--- src/rtl/igbt_pkg.sv ---
// Shared state encoding, fault codes and default shot timing for the
// IGBT/SCR pulse sequencer.
package igbt_pkg;

  typedef enum logic [2:0] {
    ST_IDLE      = 3'd0,
    ST_CHARGE    = 3'd1,
    ST_SETTLE    = 3'd2,
    ST_FIRE_IGBT = 3'd3,
    ST_DEAD      = 3'd4,
    ST_FIRE_SCR  = 3'd5,
    ST_COOLDOWN  = 3'd6,
    ST_FAULT     = 3'd7
  } state_e;

  localparam logic [1:0] FC_NONE     = 2'd0;
  localparam logic [1:0] FC_TIMEOUT  = 2'd1;
  localparam logic [1:0] FC_ABORT    = 2'd2;
  localparam logic [1:0] FC_OVERVOLT = 2'd3;

  localparam int DEF_CHARGE_TIMEOUT    = 5_000_000;
  localparam int DEF_SETTLE_CYCLES     = 500;
  localparam int DEF_IGBT_PULSE_CYCLES = 250;
  localparam int DEF_DEAD_CYCLES       = 50;
  localparam int DEF_SCR_PULSE_CYCLES  = 100;
  localparam int DEF_COOLDOWN_CYCLES   = 50_000;
  localparam int DEF_OV_LIMIT_MV       = 26000;

  // A zero-length phase would never terminate its counter compare.
  function automatic int at_least_one(input int v);
    return (v < 1) ? 1 : v;
  endfunction

  function automatic int max2(input int a, input int b);
    return (a > b) ? a : b;
  endfunction

endpackage

--- src/rtl/igbt_pulse_sequencer_gate_interlock.sv ---
// Registered output stage for the gate drivers: enforces IGBT/SCR/charger
// mutual exclusion and forces everything off on abort, independent of the FSM.
module gate_interlock (
  input  logic clk,
  input  logic rst,
  input  logic force_off_i,
  input  logic charge_req_i,
  input  logic igbt_req_i,
  input  logic scr_req_i,
  output logic charge_en_o,
  output logic igbt_gate_o,
  output logic scr_trig_o
);

  logic charge_en_q;
  logic igbt_gate_q;
  logic scr_trig_q;

  // Conflicting requests drop both gates rather than pick a winner.
  always_ff @(posedge clk) begin
    if (rst || force_off_i) begin
      charge_en_q <= 1'b0;
      igbt_gate_q <= 1'b0;
      scr_trig_q  <= 1'b0;
    end else begin
      igbt_gate_q <= igbt_req_i & ~scr_req_i;
      scr_trig_q  <= scr_req_i & ~igbt_req_i;
      charge_en_q <= charge_req_i & ~igbt_req_i & ~scr_req_i;
    end
  end

  assign charge_en_o = charge_en_q;
  assign igbt_gate_o = igbt_gate_q;
  assign scr_trig_o  = scr_trig_q;

endmodule

--- src/rtl/igbt_pulse_sequencer.sv ---
// Single-shot pulse-power sequencer: charge, qualify, settle, IGBT, dead, SCR,
// cooldown. Define OVERVOLT_TRIP_EN to enable the cap_mv overvoltage trip.
module igbt_pulse_sequencer
  import igbt_pkg::*;
#(
  parameter int CHARGE_TIMEOUT    = DEF_CHARGE_TIMEOUT,
  parameter int SETTLE_CYCLES     = DEF_SETTLE_CYCLES,
  parameter int IGBT_PULSE_CYCLES = DEF_IGBT_PULSE_CYCLES,
  parameter int DEAD_CYCLES       = DEF_DEAD_CYCLES,
  parameter int SCR_PULSE_CYCLES  = DEF_SCR_PULSE_CYCLES,
  parameter int COOLDOWN_CYCLES   = DEF_COOLDOWN_CYCLES,
  parameter int OV_LIMIT_MV       = DEF_OV_LIMIT_MV
) (
  input  logic               sys_clk,
  input  logic               sys_rst,
  input  logic               shot_start,
  input  logic               shot_abort,
  input  logic [2:0]         cap_mask,
  input  logic [2:0]         voltage_cap_flag,
  input  logic signed [31:0] cap_mv_1,
  input  logic signed [31:0] cap_mv_2,
  output logic               charge_en,
  output logic               igbt_gate,
  output logic               scr_trig,
  output logic               busy,
  output logic               shot_done,
  output logic               fault,
  output logic [1:0]         fault_code
);

  localparam int TO_EFF   = at_least_one(CHARGE_TIMEOUT);
  localparam int SET_EFF  = at_least_one(SETTLE_CYCLES);
  localparam int IGBT_EFF = at_least_one(IGBT_PULSE_CYCLES);
  localparam int DEAD_EFF = at_least_one(DEAD_CYCLES);
  localparam int SCR_EFF  = at_least_one(SCR_PULSE_CYCLES);
  localparam int COOL_EFF = at_least_one(COOLDOWN_CYCLES);
  localparam int MAX_P    = max2(max2(max2(TO_EFF, SET_EFF), max2(IGBT_EFF, DEAD_EFF)),
                                 max2(SCR_EFF, COOL_EFF));
  localparam int CW       = (MAX_P > 1) ? $clog2(MAX_P) : 1;

  localparam logic [CW-1:0] TO_LAST   = CW'(TO_EFF - 1);
  localparam logic [CW-1:0] SET_LAST  = CW'(SET_EFF - 1);
  localparam logic [CW-1:0] IGBT_LAST = CW'(IGBT_EFF - 1);
  localparam logic [CW-1:0] DEAD_LAST = CW'(DEAD_EFF - 1);
  localparam logic [CW-1:0] SCR_LAST  = CW'(SCR_EFF - 1);
  localparam logic [CW-1:0] COOL_LAST = CW'(COOL_EFF - 1);

  state_e        state_q, state_d;
  logic [CW-1:0] cnt_q, cnt_d;
  logic [1:0]    code_q, code_d;
  logic          busy_q, done_q, fault_q;
  logic          ready_s, ov_trip_s, force_off_s;

  assign ready_s     = ((voltage_cap_flag & cap_mask) == cap_mask);
  assign force_off_s = shot_abort && (state_q != ST_IDLE);

`ifdef OVERVOLT_TRIP_EN
  assign ov_trip_s = (state_q inside {ST_CHARGE, ST_SETTLE, ST_FIRE_IGBT, ST_DEAD, ST_FIRE_SCR})
                     && ((cap_mv_1 > OV_LIMIT_MV) || (cap_mv_2 > OV_LIMIT_MV));
`else
  logic unused_mv_s;
  assign unused_mv_s = ^{cap_mv_1, cap_mv_2};
  assign ov_trip_s   = 1'b0;
`endif

  // Next-state: abort beats overvoltage beats the per-state progression.
  always_comb begin
    state_d = state_q;
    cnt_d   = cnt_q;
    code_d  = code_q;
    if (force_off_s) begin
      state_d = ST_FAULT;
      cnt_d   = '0;
      code_d  = FC_ABORT;
    end else if (ov_trip_s) begin
      state_d = ST_FAULT;
      cnt_d   = '0;
      code_d  = FC_OVERVOLT;
    end else begin
      case (state_q)
        ST_IDLE: begin
          if (shot_start) begin
            state_d = ST_CHARGE;
            cnt_d   = '0;
          end else begin
            cnt_d = '0;
          end
        end
        ST_CHARGE: begin
          if (ready_s) begin
            state_d = ST_SETTLE;
            cnt_d   = '0;
          end else if (cnt_q == TO_LAST) begin
            state_d = ST_FAULT;
            cnt_d   = '0;
            code_d  = FC_TIMEOUT;
          end else begin
            cnt_d = cnt_q + CW'(1);
          end
        end
        ST_SETTLE: begin
          if (!ready_s) begin
            state_d = ST_CHARGE;
            cnt_d   = '0;
          end else if (cnt_q == SET_LAST) begin
            state_d = ST_FIRE_IGBT;
            cnt_d   = '0;
          end else begin
            cnt_d = cnt_q + CW'(1);
          end
        end
        ST_FIRE_IGBT: begin
          if (cnt_q == IGBT_LAST) begin
            state_d = ST_DEAD;
            cnt_d   = '0;
          end else begin
            cnt_d = cnt_q + CW'(1);
          end
        end
        ST_DEAD: begin
          if (cnt_q == DEAD_LAST) begin
            state_d = ST_FIRE_SCR;
            cnt_d   = '0;
          end else begin
            cnt_d = cnt_q + CW'(1);
          end
        end
        ST_FIRE_SCR: begin
          if (cnt_q == SCR_LAST) begin
            state_d = ST_COOLDOWN;
            cnt_d   = '0;
          end else begin
            cnt_d = cnt_q + CW'(1);
          end
        end
        ST_COOLDOWN: begin
          if (cnt_q == COOL_LAST) begin
            state_d = ST_IDLE;
            cnt_d   = '0;
          end else begin
            cnt_d = cnt_q + CW'(1);
          end
        end
        ST_FAULT: begin
          if (shot_start) begin
            state_d = ST_IDLE;
            code_d  = FC_NONE;
          end else begin
            state_d = ST_FAULT;
          end
        end
        default: begin
          state_d = ST_FAULT;
          cnt_d   = '0;
        end
      endcase
    end
  end

  // FSM state and registered status outputs.
  always_ff @(posedge sys_clk) begin
    if (sys_rst) begin
      state_q <= ST_IDLE;
      cnt_q   <= '0;
      code_q  <= FC_NONE;
      busy_q  <= 1'b0;
      done_q  <= 1'b0;
      fault_q <= 1'b0;
    end else begin
      state_q <= state_d;
      cnt_q   <= cnt_d;
      code_q  <= code_d;
      busy_q  <= !(state_d inside {ST_IDLE, ST_FAULT});
      done_q  <= (state_q == ST_COOLDOWN) && (state_d == ST_IDLE);
      fault_q <= (state_d == ST_FAULT);
    end
  end

  gate_interlock u_gate_interlock (
    .clk          (sys_clk),
    .rst          (sys_rst),
    .force_off_i  (force_off_s),
    .charge_req_i (state_d inside {ST_CHARGE, ST_SETTLE}),
    .igbt_req_i   (state_d == ST_FIRE_IGBT),
    .scr_req_i    (state_d == ST_FIRE_SCR),
    .charge_en_o  (charge_en),
    .igbt_gate_o  (igbt_gate),
    .scr_trig_o   (scr_trig)
  );

  assign busy       = busy_q;
  assign shot_done  = done_q;
  assign fault      = fault_q;
  assign fault_code = code_q;

endmodule

--- config.mk ---
export PLATFORM = asap7
export DESIGN_NAME = igbt_pulse_sequencer
export DESIGN_NICKNAME = d
export VERILOG_FILES = /design/src/rtl/igbt_pkg.sv /design/src/rtl/igbt_pulse_sequencer_gate_interlock.sv /design/src/rtl/igbt_pulse_sequencer.sv
export SDC_FILE = /design/constraint.sdc
export NUM_CORES = 1
export LEC_CHECK = 0
export ABC_AREA = 0
export BUFFER_PORTS_ARGS = -buffer_cell BUFx4_ASAP7_75t_R
export CAP_MARGIN = 20
export CORE_ASPECT_RATIO = 1.25
export CORE_MARGIN = 2
export CORE_UTILIZATION = 46
export CORNER = WC
export CTS_CLUSTER_SIZE = 12
export DETAILED_ROUTE_END_ITERATION = 8
export GPL_TIMING_DRIVEN = 1
export HOLD_SLACK_MARGIN = 2.0
export PLACE_DENSITY = 0.78
export SKIP_LAST_GASP = 1
export SLEW_MARGIN = 20
export SYNTH_ARGS = -nofsm -noshare
export SYNTH_HDL_FRONTEND = slang
export SYNTH_SLANG_ARGS = --single-unit
--- constraint.sdc ---
# times in ps, capacitances in fF
create_clock -name sys_clk -period 630 [get_ports sys_clk]
set_input_delay 31.5 -clock sys_clk [delete_from_list [all_inputs] [get_ports sys_clk]]
set_output_delay 31.5 -clock sys_clk [all_outputs]
set_load 2 [all_outputs]
==> results.toml, run 1 <==
[status]
status = "completed"

[detailed_routing]
num_vias = 2201
routed_wl_um = 526
wl_per_cell_um = 1.565
vias_per_cell = 6.551
antenna_left = 0
dr.pass1.iters = 4
first_iter_violations = 59
drc = 0

[timing]
setup_slack_ps = 29.83
fin_crit_sh_pct = 95.27
final_max_slew_viol_count = 0
fmax_ghz = 1.666
setup_tns_ps = 0
worst_pin_slew_ps = 137.6
finalSetupViolCount = 0
rsz0062_at_grt = "false"
hold_violations = 0
skew_ps = 7.704
slew_headroom_pct = 57.00
layout_min_cycle_time_ps = 600.2

[power_and_ir_drop]
powerDensity_nw_per_um2 = 3774
p_leak_nw = 453.3
ir_drop_mv = 1.031

[floorplan]
die_w_um = 11.18
num_rows = 32
start_util_pct = 48.50
ios = 82
core_um2 = 61.12
die_area_um2 = 145.0
die_h_um = 12.97

[yosys]
synth_area_leaders = "DFFHQNx1 (33%), AND3x1 (6.2%), NAND2x1 (5.3%)"
yosysTopAreaCellShare_pct = 33.45
synth_common_cells = "DFFHQNx1 (34), INVx1 (32), AND3x1 (21), NAND2x1 (18), AND2x2 (17)"
synth_flop_cell = "DFFHQNx1"
synthArstFlopShare_pct = 0
syn-num-nets = 313
syn_inst = 239
netlist_area_um2 = 29.64
synth.distinct_cells = 39
yosys.area.top_type = "DFFHQNx1"
synth_seq_cells = 34
ys_seq_area_share_pct = 33.45
yosysMostFrequentCell = "DFFHQNx1"
ys_warn_count = 1
syn_area_per_cell_um2 = 0.1240

[global_routing]
grt_util_m3_pct = 10.14
grt_pass1_wl_um = 869
grt_pass1_vias = 2110
m4_usage_pct = 1.585
overflow = 0
grt_max_degree = 16
use_m2_pct = 8.151
grtUsageTotal_pct = 4.531
busiest_layer = "M3"

[worst_setup_path]
worstRegToRegCells = 7
end_kind = "flop"
worstSetupPathType = "flop to flop"
cp_max_fo = 6
crit_arrival_ps = 659
setup.worst_path.start_class = "flop"
worstPathRequired_ps = 689

[cells_and_area]
drive_gt1_share_pct = 36.03
num_antenna_cells = 0
fin_nets = 346
area_growth_pct = 17.51

[clock_tree]
root_buffer = "BUFx2"
tritoncts = "built"
cts.path.max_buffers = 2
insertion_delay_ps = 78
htree_levels = 2
path_clk_slew_ps = 50
numCtsBuffers = 5
cts_setup_buffers = 0
cts.sinks = 34

[placed_design]
place.gp.congestion = 0.5437
place_ws_ps = 40.94
portBuffers = 17
dpl.hpwl_um = 419.5

[hold_path]
hold_path.class = "input pin to flop"
hold_depth = 3

[run]
drv_cap = 0
-- critical path, stage by stage (launching register included) --
cell	delay [ps]
DFFHQNx1	89
OR4x1	76
OR5x2	101
OR4x2	85
OR5x1	90
OR5x1	84
XNOR2x1	23
AND2x4	31
-- kinds of logic (layout without fill, tap and decap cells) --
| group | count (synthesis) | in the layout | synth area share [%] |
|---|---|---|---|
| compound gates | 30 | 30 | 13.53 |
| simple gates | 123 | 123 | 40.63 |
| xor+xnor | 9 | 9 | 4.919 |
| buf+inv | 43 | 76 | 7.477 |
| flops | 34 | 34 | 33.45 |
-- layer usage --
metal | vias up | routed length (um)
M2 | 1168 | 184
M5 | 0 | 28
M3 | 101 | 277
M4 | 25 | 36
M6 | 0 | 0
M7 | - | 0
M1 | 907 | -
-- final timing paths --
check	startpoint	end	slack (ps)
worst max register to register	cnt_q[6]$_SDFFE_PP0P_	cnt_q[22]$_SDFFE_PP0P_	30
worst max-delay path	cnt_q[6]$_SDFFE_PP0P_	cnt_q[22]$_SDFFE_PP0P_	30
worst min register to register	fault_code[0]$_SDFFE_PP0P_	fault_code[0]$_SDFFE_PP0P_	77
worst min-delay path	shot_start	fault_code[0]$_SDFFE_PP0P_	7
-- power breakdown --
part	internal, W	switching, W
combinational	0.0000181	0.0000185
clock	0.0000200	0.0000168
sequential	0.0000557	0.00000192
total	0.0000938	0.0000372
-- flip-flops by register name, indices dropped and copies added, names as in the netlist --
signal	cells
busy	1
cnt_q	23
fault	1
fault_code	2
shot_done	1
state_q	3
u_gate_interlock.charge_en_o	1
u_gate_interlock.igbt_gate_o	1
u_gate_interlock.scr_trig_o	1
-- layout by cell type, fill, tap and decap left out, drive strengths merged, types with 4 or more instances in the layout --
master / n
BUF: 44
NAND2: 18
OR2: 9
AND3: 23
OR5: 8
AND5: 6
DFFHQN: 34
OR3: 14
AND4: 6
AND2: 18
NOR2: 5
OAI21: 4
AO21: 5
INV: 32
XNOR2: 5
OR4: 11
XOR2: 4
OA21: 4
-- what timing repair did --
item | in CTS | in global routing
hold endpoints to repair | 2 | 2
gates resized for setup | 0 | 0
hold buffers | 1 | 2
-- through the flow --
| step | cells | total power (W) | utilization [%] | hold WS [ps] | instance area (um2) |
|---|---|---|---|---|---|
| 6_report | 336 | 0.0001315 | 56.99 | 6.774 | 34.83 |
| 5_1_grt | 336 | 0.0001356 | 56.99 | 3.881 | 34.83 |
| 4_1_cts | 334 | 0.0001317 | 56.75 | 3.244 | 34.69 |
| 3_5_place_dp | 326 | 0.00009678 | 55.20 | 73.52 | 33.74 |
| 3_3_place_gp | 326 | 0.00009632 | 55.20 | 72.82 | 33.74 |
| 2_1_floorplan | 239 | 0.00008845 | - | 33.71 | 29.64 |
-- cell type report --
| class | instances | area, um2 |
|---|---|---|
| Clock buffer | 7 | 0.8748 |
| Fill cell | 344 | 26.29 |
| Inverter | 32 | 1.400 |
| Multi-Input combinational cell | 162 | 17.51 |
| Sequential cell | 34 | 9.914 |
| Tap cell | 64 | 1.866 |
| Timing Repair Buffer | 37 | 3.266 |
Note: power is estimated with default switching activity, not from simulation.
==> run 2: changes to the inputs <==
CORE_MARGIN = 0.5   (was 2)
==> run 2 against run 1 <==
  * Critical path depth unchanged
  * First-iteration DRC count down 1.7%
  * Worst hold slack worse by 0.34 ps
  * Fmax down 0.66%
  * Sequential share of layout area up 0.084 points
  * Cell count up 0.89%
  * Clock power down 19%
  * Power down 5.3%
  * Wire length down 4.0%
  * Die area down 44%
  * Clock skew up 0.15 ps
  * Critical endpoint unchanged
  * Largest power group unchanged
  * Highest routed layer unchanged
==> results.toml, run 2 (synthesis gave the netlist of run 1 again) <==
[placed_design]
post-place-cells = 329
dpl.hpwl_um = 395.4
portBuffers = 17
place_ws_ps = 37.46
place.gp.congestion = 0.5576

[floorplan]
core_um2 = 63.51
die_w_um = 8.179
start_util_pct = 46.67
die_h_um = 9.974
die_area_um2 = 81.58
ios = 82
num_rows = 33

[clock_tree]
cts.path.max_buffers = 2
htree_levels = 2
tritoncts = "built"
cts.sinks = 34
path_clk_slew_ps = 51
cts_resized = 0
numCtsBuffers = 5
root_buffer = "BUFx2"
insertion_delay_ps = 78

[worst_setup_path]
critPathMaxStageDelay_ps = 101
setup.worst_path.start_class = "flop"
end_kind = "flop"
crit_arrival_ps = 662
crit_chain = "OR4x1 -> OR5x2 -> OR4x2 -> OR5x1 -> OR5x1 -> XNOR2x1 -> AND2x4"
worstPathRequired_ps = 688
cp_max_fo = 6
worstSetupPathType = "flop to flop"
cp_common_cell = "OR5x1"
cp_top_family = "simple AND/OR/NAND/NOR gates"
critPathBufInv = 0
cp_slowest_cell = "OR5x2"

[detailed_routing]
routed_wl_um = 505
wl_m4_um = 23
first_iter_violations = 58
dr.pass1.iters = 4
antenna_left = 0
num_vias = 2175
vias_per_cell = 6.416
wl_per_cell_um = 1.490
wl_m3_um = 281
wl_m2_um = 189
drc = 0

[global_routing]
grt_max_degree = 16
grtUsageTotal_pct = 8.043
grt_pass1_vias = 2088
grt_pass1_wl_um = 855
overflow = 0

[power_and_ir_drop]
powerDensity_nw_per_um2 = 3585
p_int_w = 0.00008685
combPwrFrac_pct = 29.7
seqPwrFrac_pct = 46.3
totalPowerFinal_w = 0.0001245
swShare_pct = 29.89
clockPowerShare_pct = 23.9
p_leak_nw = 449.3
power.switching_w = 0.00003722
ir_drop_mv = 0.7849

[cells_and_area]
final_common_cell = "DFFHQNx1"
top_register = "cnt_q"
fin_nets = 346
layout_common_cells = "DFFHQNx1 (34), INVx1 (32), BUFx2 (24)"
multi_input_area_um2 = 17.51
num-fill-cells = 345
num_antenna_cells = 0
instances_no_fill = 339
largest_reg_flops = 23
area_growth_pct = 17.17
drive_gt1_share_pct = 36.26
seqCellArea_um2 = 9.914

[timing]
hold_slack_ps = 6.433
worst_pin_slew_ps = 136.9
setup_tns_ps = 0
layout_min_cycle_time_ps = 604.1
rsz0062_at_grt = "false"
hold_violations = 0
fin_crit_sh_pct = 95.90
finalSetupViolCount = 0
slew_headroom_pct = 57.23
skew_ps = 7.851
fmax_ghz = 1.655
final_max_slew_viol_count = 0
setup_slack_ps = 25.85

[hold_path]
hold_path.class = "input pin to flop"

[status]
status = "completed"

[run]
drv_cap = 0
==> run 2: cell count changes in the layout (fill, tap and decap cells not counted), sizes merged <==
cell and change:
BUF +1
==> run 2: power groups by stage <==
stage | sequential (W) | combinational, W | clock, W
floorplan | 0.0000598 | 0.0000286 | 0
detailed placement | 0.0000599 | 0.0000367 | 0
CTS | 0.0000577 | 0.0000369 | 0.0000301
global placement | 0.0000599 | 0.0000363 | 0
global route | 0.0000579 | 0.0000387 | 0.0000314
finish | 0.0000577 | 0.0000370 | 0.0000298
==> run 2: path summary, 6_finish.rpt <==
path | from | to | slack [ps] | cells after the start
max reg2reg | cnt_q[6]$_SDFFE_PP0P_ | cnt_q[22]$_SDFFE_PP0P_ | 26 | 7
min reg2reg | fault_code[0]$_SDFFE_PP0P_ | fault_code[0]$_SDFFE_PP0P_ | 78 | 1
min | sys_rst | state_q[2]$_SDFF_PP0_ | 6 | 3
max | cnt_q[6]$_SDFFE_PP0P_ | cnt_q[22]$_SDFFE_PP0P_ | 26 | 7
==> run 2: worst min-delay path, stage by stage <==
cell    delay, ps
BUFx2          19
BUFx4          33
NOR2x1         23
==> run 2: final cells by class <==
| cell class | instances | share of cell area [%] |
|---|---|---|
| Clock buffer | 8 | 2.057 |
| Timing Repair Buffer | 37 | 9.404 |
| Multi-Input combinational cell | 162 | 50.42 |
| Inverter | 32 | 4.030 |
| Tap cell | 66 | 5.542 |
| Sequential cell | 34 | 28.55 |
==> run 2: stage by stage <==
stage / area, um2 / utilization [%]
after floorplan: 29.64 / -
after global placement: 33.87 / 53.33
after detailed placement: 33.87 / 53.33
after CTS: 34.66 / 54.57
after global routing: 34.73 / 54.68
final: 34.73 / 54.68
==> run 2: routing by layer <==
layer | track usage (%) | part of all wire [%] | vias up
M7 | 0 | 0 | -
M4 | 2.140 | 4.6 | 15
M2 | 15.83 | 37 | 1184
M1 | - | - | 907
M3 | 18.49 | 56 | 69
M5 | 2.221 | 2.0 | 0
M6 | 0 | 0 | 0
==> run 2: timing repair <==
| item | 4_1_cts | 5_1_grt |
|---|---|---|
| hold buffers | 1 | 1 |
| hold endpoints to repair | 2 | 1 |
| setup buffers | 0 | 0 |
==> run 3: changes to the inputs <==
CORE_UTILIZATION = 50   (was 46)
PLACE_DENSITY = 0.8   (was 0.78)
clock period = 640 ps   (was 630 ps; I/O delays follow)
==> run 3 against run 2 <==
  * Combinational power down 2%
  * Power shrank 0.20%
  * Worst hold slack about the same
  * Register-to-register slack improved by 14 ps
  * Clock power up 4%
  * Fmax grew 0.64%
  * Clock skew is 0.55 ps higher
  * Sequential cell count did not move
  * Critical path type unchanged
  * Critical endpoint unchanged
  * Largest power group unchanged
==> results.toml, run 3 (synthesis gave the netlist of run 1 again) <==
[worst_setup_path]
worstPathRequired_ps = 700
cp_slowest_cell = "OR5x2"
end_kind = "flop"
critPathBufInv = 0
crit_chain = "OR4x1 -> OR5x2 -> OR4x2 -> OR5x1 -> OR5x1 -> XNOR2x1 -> AND2x4"
cp_top_family = "simple AND/OR/NAND/NOR gates"
worstSetupPathType = "flop to flop"
cp_max_fo = 6
setup.worst_path.start_class = "flop"
critPathMaxStageDelay_ps = 100
cp_common_cell = "OR5x1"
crit_arrival_ps = 660

[detailed_routing]
wl_m3_um = 285
wl_per_cell_um = 1.527
wl_m2_um = 185
num_vias = 2176
dr.pass1.iters = 3
routed_wl_um = 507
first_iter_violations = 34
wl_m4_um = 28
vias_per_cell = 6.554
antenna_left = 0
drc = 0

[cells_and_area]
area_growth_pct = 16.18
largest_reg_flops = 23
final_common_cell = "DFFHQNx1"
layout_common_cells = "DFFHQNx1 (34), INVx1 (32), BUFx2 (22)"
top_register = "cnt_q"
num-fill-cells = 312
num_antenna_cells = 0
drive_gt1_share_pct = 35.56
fin_nets = 343

[global_routing]
grtUsageTotal_pct = 8.979
overflow = 0
grt_pass1_wl_um = 847
grt_pass1_vias = 2055
grt_max_degree = 19

[timing]
final_max_slew_viol_count = 0
fin_crit_sh_pct = 93.80
setup_tns_ps = 0
hold_violations = 0
worst_pin_slew_ps = 138.9
layout_min_cycle_time_ps = 600.3
skew_ps = 8.403
slew_headroom_pct = 56.61
finalSetupViolCount = 0
rsz0062_at_grt = "false"
fmax_ghz = 1.666
hold_slack_ps = 6.391

[placed_design]
dpl.hpwl_um = 391.4
place.gp.congestion = 0.5257
portBuffers = 17

[floorplan]
die_h_um = 9.608
start_util_pct = 52.05
die_w_um = 7.886
core_um2 = 56.95
die_area_um2 = 75.77
num_rows = 31
ios = 82

[clock_tree]
cts.path.max_buffers = 2
root_buffer = "BUFx2"
numCtsBuffers = 5
cts.sinks = 34
insertion_delay_ps = 79
path_clk_slew_ps = 50
htree_levels = 2
tritoncts = "built"
cts_resized = 0

[hold_path]
hold_path.class = "input pin to flop"

[run]
drv_cap = 0

[status]
status = "completed"

[power_and_ir_drop]
p_leak_nw = 445.4
ir_drop_mv = 0.9302
powerDensity_nw_per_um2 = 3609
run 3: cell count changes in the layout (fill, tap and decap cells not counted), sizes merged:
cell / previous run / this run
BUF: 45 / 42
run 3: tightest hold or removal path: cells and delay by family:
kind | cells | cell delay (ps)
AO/OA/AOI/OAI | 2 | 47
buffers and inverters | 1 | 30
run 3: repair_timing:
action                    in CTS  in global routing
hold endpoints to repair       2                  1
hold buffers                   1                  1
setup buffers                  0                  0
run 3: worst paths after layout:
kind                         startpoint                          to  slack (ps)  depth (start not counted)
max reg2reg       cnt_q[6]$_SDFFE_PP0P_      cnt_q[22]$_SDFFE_PP0P_          40                          7
min                          shot_abort  fault_code[0]$_SDFFE_PP0P_           6                          3
max               cnt_q[6]$_SDFFE_PP0P_      cnt_q[22]$_SDFFE_PP0P_          40                          7
min reg2reg  fault_code[0]$_SDFFE_PP0P_  fault_code[0]$_SDFFE_PP0P_          79                          1
run 3: power breakdown:
group	internal [W]	leakage, nW	total [W]	switching [W]
Sequential	0.0000548	87.9	0.0000568	0.00000188
Combinational	0.0000178	346	0.0000364	0.0000183
Clock	0.0000147	11.8	0.0000311	0.0000163
run 3: routing by layer:
layer	global-route usage, %	part of all wire, %
M2	17.61	36
M3	20.88	56
M4	2.588	5.5
M5	1.885	1.4
M6	0	0
M7	0	0
run 3: metrics by stage:
stage	utilization (%)	cells	area, um2	setup WS [ps]	total power, W
floorplan	-	239	29.64	22.00	0.00008708
global placement	58.88	322	33.53	51.51	0.00009465
detailed placement	58.88	322	33.53	48.50	0.00009509
CTS	60.34	331	34.37	41.57	0.0001243
global route	60.47	332	34.44	29.83	0.0001279
finish	60.47	332	34.44	39.71	0.0001243
run 3: cell type report:
type	instances	area, um2	area share (%)
Clock buffer	8	0.7582	2.202
Timing Repair Buffer	34	3.047	8.848
Multi-Input combinational cell	162	17.51	50.85
Inverter	32	1.400	4.064
Tap cell	62	1.808	5.250
Sequential cell	34	9.914	28.79
